`config.mk`:
```
export PLATFORM = ihp-sg13g2
export DESIGN_NAME = font_rom_arbiter
export DESIGN_NICKNAME = d
export VERILOG_FILES = /design/src/rtl/font_rom_arbiter.sv
export SDC_FILE = /design/constraint.sdc
export NUM_CORES = 1
export LEC_CHECK = 0
export BUFFER_PORTS_ARGS = -buffer_cell sg13g2_buf_4
export CAP_MARGIN = 10
export CORE_MARGIN = 22
export CORE_UTILIZATION = 50
export CTS_CLUSTER_SIZE = 8
export DETAILED_ROUTE_END_ITERATION = 8
export GPL_TIMING_DRIVEN = 0
export PLACE_DENSITY = 0.9
export SYNTH_ARGS = -nofsm -noshare
export SYNTH_HDL_FRONTEND = slang
export SYNTH_SLANG_ARGS = --single-unit
```
`constraint.sdc`:
```
create_clock -name clock -period 1.4 [get_ports clock]
set_input_delay 0.21 -clock clock [delete_from_list [all_inputs] [get_ports clock]]
set_output_delay 0.21 -clock clock [all_outputs]
set_load 0.03 [all_outputs]
```
`src/rtl/font_rom_arbiter.sv`:
```
// Two-requester arbiter for the shared 4K x 8 font ROM: one read per cycle, lockable bursts
// bounded by MAX_LOCK, read data steered back by id. Build macro FONT_ROM_ARB_ROUND_ROBIN_EN.
module font_rom_arbiter #(
  parameter int ROM_LATENCY = 1,
  parameter int MAX_LOCK    = 16
) (
  input  logic        clock,
  input  logic        reset,
  input  logic        req0,
  input  logic        req1,
  input  logic [11:0] addr0,
  input  logic [11:0] addr1,
  input  logic        lock0,
  input  logic        lock1,
  output logic        gnt0,
  output logic        gnt1,
  output logic        rvalid0,
  output logic        rvalid1,
  output logic [7:0]  rdata0,
  output logic [7:0]  rdata1,
  output logic [11:0] romAddress,
  input  logic [7:0]  romData,
  output logic [1:0]  state_dbg
);

  // Handshake: reqN/addrN/lockN form a request that transfers in any cycle where
  // reqN && gntN are both high; the requester holds addrN stable until then. Read data
  // has no back-pressure: rdataN is meaningful exactly in the cycles rvalidN is high.

  typedef enum logic [1:0] {
    IDLE = 2'd0,
    OWN0 = 2'd1,
    OWN1 = 2'd2
  } state_t;

  localparam logic [7:0] MAX_LOCK_C = 8'(MAX_LOCK);

  state_t               state_q, state_nxt;
  logic [7:0]           lock_cnt_q, lock_cnt_nxt;
  logic                 gnt0_c, gnt1_c;
  logic                 tie_to_0;
  logic [ROM_LATENCY:0] tag_v_q;
  logic [ROM_LATENCY:0] tag_id_q;

`ifdef FONT_ROM_ARB_ROUND_ROBIN_EN
  // rr_last_q holds the id granted most recently; the other requester wins the next tie.
  logic rr_last_q;
  assign tie_to_0 = rr_last_q;

  always_ff @(posedge clock) begin
    if (reset)       rr_last_q <= 1'b1;
    else if (gnt0_c) rr_last_q <= 1'b0;
    else if (gnt1_c) rr_last_q <= 1'b1;
  end
`else
  assign tie_to_0 = 1'b1;
`endif

  always_comb begin
    state_nxt    = state_q;
    lock_cnt_nxt = lock_cnt_q;
    gnt0_c       = 1'b0;
    gnt1_c       = 1'b0;

    case (state_q)
      IDLE: begin
        if (req0 && (!req1 || tie_to_0)) gnt0_c = 1'b1;
        else if (req1)                   gnt1_c = 1'b1;
      end
      OWN0: begin
        if (!req0) begin
          state_nxt    = IDLE;
          lock_cnt_nxt = 8'd0;
        end else if (req1 && lock_cnt_q >= MAX_LOCK_C) begin
          gnt1_c = 1'b1;
        end else begin
          gnt0_c = 1'b1;
        end
      end
      OWN1: begin
        if (!req1) begin
          state_nxt    = IDLE;
          lock_cnt_nxt = 8'd0;
        end else if (req0 && lock_cnt_q >= MAX_LOCK_C) begin
          gnt0_c = 1'b1;
        end else begin
          gnt1_c = 1'b1;
        end
      end
      default: begin
        state_nxt    = IDLE;
        lock_cnt_nxt = 8'd0;
      end
    endcase

    // Ownership after a grant: a continuing owner only counts grants that stall the other side.
    if (gnt0_c) begin
      if (!lock0) begin
        state_nxt    = IDLE;
        lock_cnt_nxt = 8'd0;
      end else if (state_q == OWN0) begin
        if (req1 && lock_cnt_q < MAX_LOCK_C) lock_cnt_nxt = lock_cnt_q + 8'd1;
      end else begin
        state_nxt    = OWN0;
        lock_cnt_nxt = 8'd1;
      end
    end

    if (gnt1_c) begin
      if (!lock1) begin
        state_nxt    = IDLE;
        lock_cnt_nxt = 8'd0;
      end else if (state_q == OWN1) begin
        if (req0 && lock_cnt_q < MAX_LOCK_C) lock_cnt_nxt = lock_cnt_q + 8'd1;
      end else begin
        state_nxt    = OWN1;
        lock_cnt_nxt = 8'd1;
      end
    end
  end

  assign gnt0      = gnt0_c & ~reset;
  assign gnt1      = gnt1_c & ~reset;
  assign state_dbg = state_q;

  always_ff @(posedge clock) begin
    if (reset) begin
      state_q    <= IDLE;
      lock_cnt_q <= 8'd0;
      romAddress <= 12'h000;
    end else begin
      state_q    <= state_nxt;
      lock_cnt_q <= lock_cnt_nxt;
      if (gnt0_c)      romAddress <= addr0;
      else if (gnt1_c) romAddress <= addr1;
    end
  end

  // Tag pipeline: stage 0 lines up with romAddress, the last stage with romData.
  always_ff @(posedge clock) begin
    if (reset) begin
      tag_v_q  <= '0;
      tag_id_q <= '0;
    end else begin
      tag_v_q[0]  <= gnt0_c | gnt1_c;
      tag_id_q[0] <= gnt1_c;
      for (int i = 1; i <= ROM_LATENCY; i++) begin
        tag_v_q[i]  <= tag_v_q[i-1];
        tag_id_q[i] <= tag_id_q[i-1];
      end
    end
  end

  assign rvalid0 = tag_v_q[ROM_LATENCY] & ~tag_id_q[ROM_LATENCY];
  assign rvalid1 = tag_v_q[ROM_LATENCY] &  tag_id_q[ROM_LATENCY];
  assign rdata0  = romData;
  assign rdata1  = romData;

endmodule

```
==> results_dict.tcl, run 1 <==
set metrics [dict create \
    tightestPinTransition_ps 243 \
    ys_seq_area_frac 0.424 \
    synth-compound-area-share 0.194 \
    holdBufCountCts 0 \
    yosys.area_share.simple 0.259 \
    setup_violations 0 \
    hold_slack_ps 187 \
    gp_congestion 0.534 \
    max_freq_mhz 754 \
    yosysUniqueCellTypes 33 \
    placed_cell_area_um2 4170 \
    port_buffers 61 \
    dp_cells 303 \
    route.detailed.wl_per_inst_um 23.8 \
    cts_tree "built" \
    via_per_inst 5.40 \
    fp.coreArea_um2 5840 \
    final_common_cell "buf_4" \
    taps 0 \
    crit_type "reg2out" \
    first_global_vias 1872 \
    synth_area_um2 3010 \
    root_buffer "buf_4" \
    ir_drop_mv 4.67 \
    report.final.slew_viol_count 0 \
    grtUsageTotal 0.0774 \
    busiest_layer "Metal2" \
    grt_overflow 0 \
    startpoint_type "register" \
    period_share 0.948 \
    antenna_found_initial 0 \
    power.leakage_nw 115 \
    start_util 0.515 \
    routed_wl_um 7880 \
    synthMuxAreaShare 0.00604 \
    dieWidth_um 122 \
    path_clk_slew_ps 50 \
    status "complete, no violations" \
    p_per_area_nw_per_um2 377 \
    total_power_w 0.00169 \
    synth-xor-area-share 0.0145 \
    arrival_ps 1120 \
    fin_skew_ps 3.31 \
    grt_pass1_wl_um 12300 \
    clk_path_buf_depth 2 \
    final_antenna_net_count 0 \
    stdcell_area_um2 4490 \
    final_cell_mix "buf_4, buf_1, o21ai_1, tiehi, dfrbpq_1" \
    cts_made_buffers 5 \
    hp-class "in2reg" \
    die_h_um 122 \
    clkLatencyLatePin_ps 200 \
    io_pins 72 \
    worstPathRequired_ps 1190 \
    synth_area_leaders "dfrbpq_1, o21ai_1, or4_1" \
    use_metal4 0 \
    fin_nets 369 \
    n_antenna_cell 0 \
    grt_use_metal3 0.104 \
    fin_cells 331 \
    clkSinkCount 26 \
    yosysWarningCount 1 \
    use_metal2 0.221 \
    cp_max_fo 4 \
    synth_top_area_share 0.424 \
    yosysTopAreaCell "dfrbpq_1" \
    rows 20 \
    dp_hpwl_um 6200 \
    syn_to_final_growth_pct 49.2 \
    via_count 1789 \
    dr.pass1.iters 4 \
    grt_max_degree 9 \
    final.setup.tns_ps 0 \
    die_area_um2 14800 \
    drive_above_1_share 0.278 \
    slew_headroom 0.903 \
    post-route-min-period_ps 1330 \
    hold_viol 0 \
    end_kind "output pin" \
    drt-initial-drc-count 127 \
    drv_fanout 0 \
    synth-seq-cells 26 \
    netlist_instances 203 \
    synth_comb_area_leader "simple AND/OR/NAND/NOR gates" \
    maxCapViolCount 0 \
    route.detailed.drc 0 \
    h-tree-depth 2 \
    syn_avg_cell_area_um2 14.8 \
]
[registers in the layout, summed over array words and instances (netlist names)]
register and count:
lock_cnt_q 8, romAddress 12, state_dbg 2, tag_id_q 2, tag_v_q 2
[worst max-delay path, stage by stage (launching register included)]
cell	delay (ps)
dfrbpq_1	220
or4_1	220
and3_2	130
or3_1	180
nor2_2	70
buf_8	90
[cell usage after synthesis (all sizes together)]
cell type,n
o21ai,33
buf,30
dfrbpq,26
a21oi,20
or4,13
nor2b,11
nand2,8
nand4,8
inv,6
nand2b,6
nand3,6
nor2,6
a22oi,4
a21o,3
and2,3
and3,3
nor3,3
or2,3
xnor2,3
nor4,2
a221oi,1
and4,1
mux2,1
nand3b,1
or3,1
tiehi,1
[metrics by stage]
step | worst slack, ps | utilization
detailed placement | -245 | 0.715
floorplan | 174 | -
CTS | -4.96 | 0.762
finish | 73.4 | 0.768
global route | -9.69 | 0.768
global placement | 106 | 0.697
[logic make-up after synthesis]
logic type / count (synthesis)
compound gates: 61
xor+xnor: 3
buf+inv: 36
flops: 26
mux: 1
other cells: 1
simple gates: 75
[where the power goes]
part	switching [W]	total [W]	internal (W)
Clock	0.000156	0.000293	0.000136
Combinational	0.000176	0.000340	0.000164
Sequential	0.0000162	0.00106	0.00104
[metal layers]
metal	routed length, µm	vias to the layer above
Metal5	0	-
Metal4	352	0
Metal3	3020	50
Metal2	4510	776
Metal1	-	963
[final timing paths]
| kind | start | endpoint | slack, ps | cells past startpoint |
|---|---|---|---|---|
| setup / recovery | lock_cnt_q[4] | gnt1 | 70 | 5 |
| hold / removal | lock0 | state_dbg[0] | 190 | 2 |
| setup reg to reg | lock_cnt_q[4] | romAddress[10] | 90 | 9 |
| hold reg to reg | tag_id_q[0] | tag_id_q[1] | 260 | 1 |
[timing repair]
action	CTS	global route
gates resized for setup	13	10
pin swaps	5	8
hold endpoints to repair	0	0
setup buffers	16	8
endpoints found under the setup margin	14	20
[layout make-up]
class                           count  area (µm²)
Multi-Input combinational cell    140        1450
Fill cell                         283        1360
Sequential cell                    26        1280
Timing Repair Buffer               97        1190
Buffer                             29         263
Tie cell                           26         189
Clock buffer                        5        72.6
Inverter                            6        32.7
Clock inverter                      2        10.9
No activity file was read; power rests on OpenSTA's default activity.
==> run 2, diff against run 1 <==
==> constraint.sdc (replaced) <==
create_clock -name clock -period 1.4 [get_ports clock]
set_input_delay 0.28 -clock clock [delete_from_list [all_inputs] [get_ports clock]]
set_output_delay 0.28 -clock clock [all_outputs]
set_load 0.03 [all_outputs]
==> run 2 against run 1 <==
The flow now finishes with violations (negative setup slack). Sequential cell count is the same. Maximum frequency fell by 5.4%. Non-clock buffer count down 4. Worst setup slack got worse by 76 ps. Largest cell class is now multi-input combinational cells.
==> results_dict.tcl, run 2 (synthesis gave the netlist of run 1 again) <==
set metrics [dict create \
    grt_max_degree 9 \
    route.detailed.wl_per_inst_um 24.3 \
    clkSinkCount 26 \
    min_to "state_dbg[0]" \
    setup_slack_ps -2.53 \
    regToRegEndpoint "romAddress[8]" \
    max_freq_mhz 713 \
    regToRegStartpoint "lock_cnt_q[6]" \
    rrSetupSlack_ps 40 \
    multi_input_area_um2 1440 \
    placed_cell_area_um2 4170 \
    cts_tree "built" \
    via_count 1827 \
    rr_worst_depth 8 \
    end_kind "output pin" \
    grt_pass1_wl_um 12200 \
    stdcell_area_um2 4460 \
    period_share 1.00 \
    h-tree-depth 2 \
    fin_nets 365 \
    dp_hpwl_um 6200 \
    final_common_cell "buf_4" \
    worstPathRequired_ps 1120 \
    power.leakage_nw 117 \
    via_per_inst 5.59 \
    dr.pass1.iters 4 \
    port_buffers 61 \
    maxCapViolCount 0 \
    taps 0 \
    die_area_um2 14800 \
    startpoint_type "input pin" \
    report.final.slew_viol_count 0 \
    fp.coreArea_um2 5840 \
    first_global_vias 1850 \
    violations "negative setup slack" \
    setup_violations 1 \
    n_antenna_cell 0 \
    final_antenna_net_count 0 \
    route.detailed.drc 0 \
    post-route-min-period_ps 1400 \
    root_buffer "buf_4" \
    grt_overflow 0 \
    final.setup.tns_ps -2.53 \
    syn_to_final_growth_pct 48.3 \
    drv_fanout 0 \
    dieWidth_um 122 \
    rsz0062_at_grt "yes" \
    clkLatencyLatePin_ps 200 \
    drive_above_1_share 0.287 \
    grtUsageTotal 0.0766 \
    hp-start "lock0" \
    top_register "romAddress" \
    reg_top3 "romAddress: 12 flops, lock_cnt_q: 8 flops" \
    status "finished, violations left" \
    antenna_found_initial 0 \
    final_cell_mix "buf_4, buf_1, o21ai_1, tiehi, dfrbpq_1" \
    die_h_um 122 \
    start_util 0.515 \
    area.sequential_um2 1280 \
    drt-initial-drc-count 135 \
    routed_wl_um 7950 \
    crit_type "in2out" \
    cp_max_fo 8 \
    path_clk_slew_ps 50 \
    fin_skew_ps 3.49 \
    cts_made_buffers 5 \
    hold_viol 0 \
    arrival_ps 1120 \
    final_core_util 0.763 \
    fill_cells 285 \
    holdPathStages 2 \
    gp_congestion 0.534 \
    slew_headroom 0.836 \
    p_per_area_nw_per_um2 380 \
    rows 20 \
    hp-class "in2reg" \
    place_ws_ps -315 \
    clk_path_buf_depth 2 \
    largest_reg_flops 12 \
    io_pins 72 \
    tightestPinTransition_ps 411 \
    ir_drop_mv 7.00 \
]
run 2: worst max-delay path by stage:
stage	startpoint	to
floorplan	req0	gnt1
global placement	req0	gnt0
detailed placement	req0	romAddress[1]
CTS	lock_cnt_q[5]	gnt1
global route	lock_cnt_q[6]	gnt1
finish	req0	gnt1
run 2: metal layers:
metal / up-vias / track usage / routed length, µm
Metal1: 957 / - / -
Metal2: 816 / 0.220 / 4540
Metal3: 54 / 0.103 / 3090
Metal4: 0 / 0 / 330
Metal5: - / 0 / 0
run 2: critical path, cell delays in order:
cell      delay [ps]
buf_4             70
buf_4             80
buf_2            120
nand3b_1          90
and3_2           130
or3_1            190
nor2_2            80
buf_8             90
run 2: repair_timing:
item | 4_1_cts | 5_1_grt
resized for setup | 16 | 12
setup endpoints to repair | 14 | 19
hold buffers | 0 | 0
setup buffers | 12 | 8
pin swaps | 5 | 4
run 2: through the flow:
step | hold WS (ps) | total power, W | cells
detailed placement | 253 | 0.00139 | 303
global route | 254 | 0.00176 | 327
finish | 261 | 0.00170 | 327
global placement | 247 | 0.00138 | 289
CTS | 247 | 0.00170 | 321
floorplan | 246 | 0.00124 | 228
run 2: area by class of cell:
class | instances | share of cell area
Tie cell | 26 | 0.0423
Clock buffer | 5 | 0.0163
Timing Repair Buffer | 94 | 0.266
Sequential cell | 26 | 0.287
Inverter | 6 | 0.00732
Multi-Input combinational cell | 140 | 0.323
Clock inverter | 2 | 0.00244
Buffer | 28 | 0.0557
run 2: where the power goes:
group | internal [W] | switching, W
clock | 0.000136 | 0.000156
combinational | 0.000165 | 0.000176
sequential | 0.00105 | 0.0000166
==> run 3, diff against run 2 <==
Settings changed: CORE_MARGIN 22 to 20.
==> run 3 against run 2 <==
The flow still finishes with violations (negative setup slack). Cell count rose by 1.2%. Design area rose by 2.4%. Count of clock-buffer cells in the layout did not move. Worst setup slack got worse by 56 ps. Clock skew rose by 7.8 ps.
==> results_dict.tcl, run 3 (synthesis gave the netlist of run 1 again) <==
set metrics [dict create \
    violations "negative setup slack" \
    hold_viol 0 \
    use_metal2 0.221 \
    routed_wl_um 8720 \
    drv_fanout 0 \
    tightestPinTransition_ps 216 \
    hold_slack_ps 231 \
    port_buffers 61 \
    h-tree-depth 2 \
    fin_nets 369 \
    cts_made_buffers 5 \
    first_global_vias 1896 \
    n_antenna_cell 0 \
    ir_drop_mv 3.06 \
    slew_headroom 0.914 \
    intPower_w 0.00136 \
    placed_cell_area_um2 4170 \
    fin_skew_ps 11.3 \
    crit_type "reg2out" \
    startpoint_type "register" \
    clkLatencyLatePin_ps 210 \
    root_buffer "buf_4" \
    fill_cells 218 \
    dp_hpwl_um 6200 \
    cp_max_fo 3 \
    p_per_area_nw_per_um2 381 \
    drt-initial-drc-count 174 \
    clkSinkCount 26 \
    place_ws_ps -347 \
    setup_violations 2 \
    end_kind "output pin" \
    final_common_cell "buf_4" \
    report.final.slew_viol_count 0 \
    rows 19 \
    total_power_w 0.00174 \
    holdBufCountCts 0 \
    dieWidth_um 118 \
    grt_overflow 0 \
    max_freq_mhz 685 \
    p_seq_frac 0.610 \
    grt_use_metal3 0.122 \
    status "finished, violations left" \
    syn_to_final_growth_pct 51.8 \
    grt_max_degree 9 \
    maxCapViolCount 0 \
    rsz0062_at_grt "yes" \
    power.share.combinational 0.209 \
    grt_pass1_wl_um 12700 \
    gp_congestion 0.547 \
    p_sw_frac 0.220 \
    die_area_um2 13800 \
    stdcell_area_um2 4570 \
    period_share 1.04 \
    clockPowerShare 0.181 \
    via_per_inst 5.90 \
    worstPathRequired_ps 1120 \
    start_util 0.542 \
    drive_above_1_share 0.308 \
    post-route-min-period_ps 1460 \
    die_h_um 118 \
    taps 0 \
    final_cell_mix "buf_4, buf_1, o21ai_1, tiehi, dfrbpq_1" \
    largest_reg_flops 12 \
    route.detailed.wl_per_inst_um 26.4 \
    clk_path_buf_depth 2 \
    busiest_layer "Metal2" \
    p_sw_w 0.000382 \
    via_count 1954 \
    fp.coreArea_um2 5550 \
    io_pins 72 \
    grtUsageTotal 0.0835 \
    path_clk_slew_ps 60 \
    use_metal4 0.00411 \
    top_register "romAddress" \
    antenna_found_initial 0 \
    dr.pass1.iters 4 \
    cts_tree "built" \
    setup_slack_ps -58.9 \
    final_antenna_net_count 0 \
    hp-class "in2reg" \
    route.detailed.drc 0 \
    arrival_ps 1180 \
    power.leakage_nw 102 \
    reg_top3 "romAddress: 12 flops, lock_cnt_q: 8 flops" \
]
## run 3: worst max-delay path: stages, from the launching register on
cell and delay [ps]:
dfrbpq_2 200, or4_1 260, and3_2 130, or3_1 200, nor2_2 90, buf_8 100
## run 3: routing by layer
metal | wire length [µm] | up-vias
Metal1 | - | 961
Metal2 | 4520 | 865
Metal3 | 3470 | 123
Metal4 | 688 | 5
Metal5 | 43 | -
## run 3: power by group through the flow
stage	Clock (W)	Sequential (W)	Combinational (W)
6_report	0.000314	0.00106	0.000364
5_1_grt	0.000342	0.00106	0.000388
4_1_cts	0.000319	0.00106	0.000342
3_5_place_dp	0	0.00107	0.000320
3_3_place_gp	0	0.00107	0.000306
2_1_floorplan	0	0.00110	0.000144
## run 3: repair_timing
action / 4_1_cts / 5_1_grt
endpoints found under the setup margin: 17 / 20
setup buffers: 14 / 11
resized for setup: 24 / 16
pin swaps: 6 / 8
## run 3: through the flow
step,utilization,std cells,TNS [ps]
2_1_floorplan,-,228,0
3_3_place_gp,0.734,289,-32.5
3_5_place_dp,0.752,303,-4420
4_1_cts,0.805,323,-98.3
5_1_grt,0.822,331,-1070
6_report,0.822,331,-64.9
## run 3: final cells by class
class                      instances  area [µm²]  area share
buffer                            28         270      0.0592
clock buffer                       5        72.6      0.0159
clock inverter                     2        10.9     0.00238
inverter                           6        32.7     0.00715
multi-input combinational        140        1450       0.318
sequential                        26        1280       0.281
tie                               26         189      0.0413
timing repair buffer              98        1250       0.274
## run 3: worst paths after layout
check / start / endpoint / slack [ps] / cells past startpoint
hold / removal: reset / tag_v_q[0] / 230 / 2
setup reg to reg: lock_cnt_q[4] / romAddress[4] / -10 / 9
setup / recovery: lock_cnt_q[4] / gnt1 / -60 / 5
hold reg to reg: tag_id_q[0] / tag_id_q[1] / 270 / 1
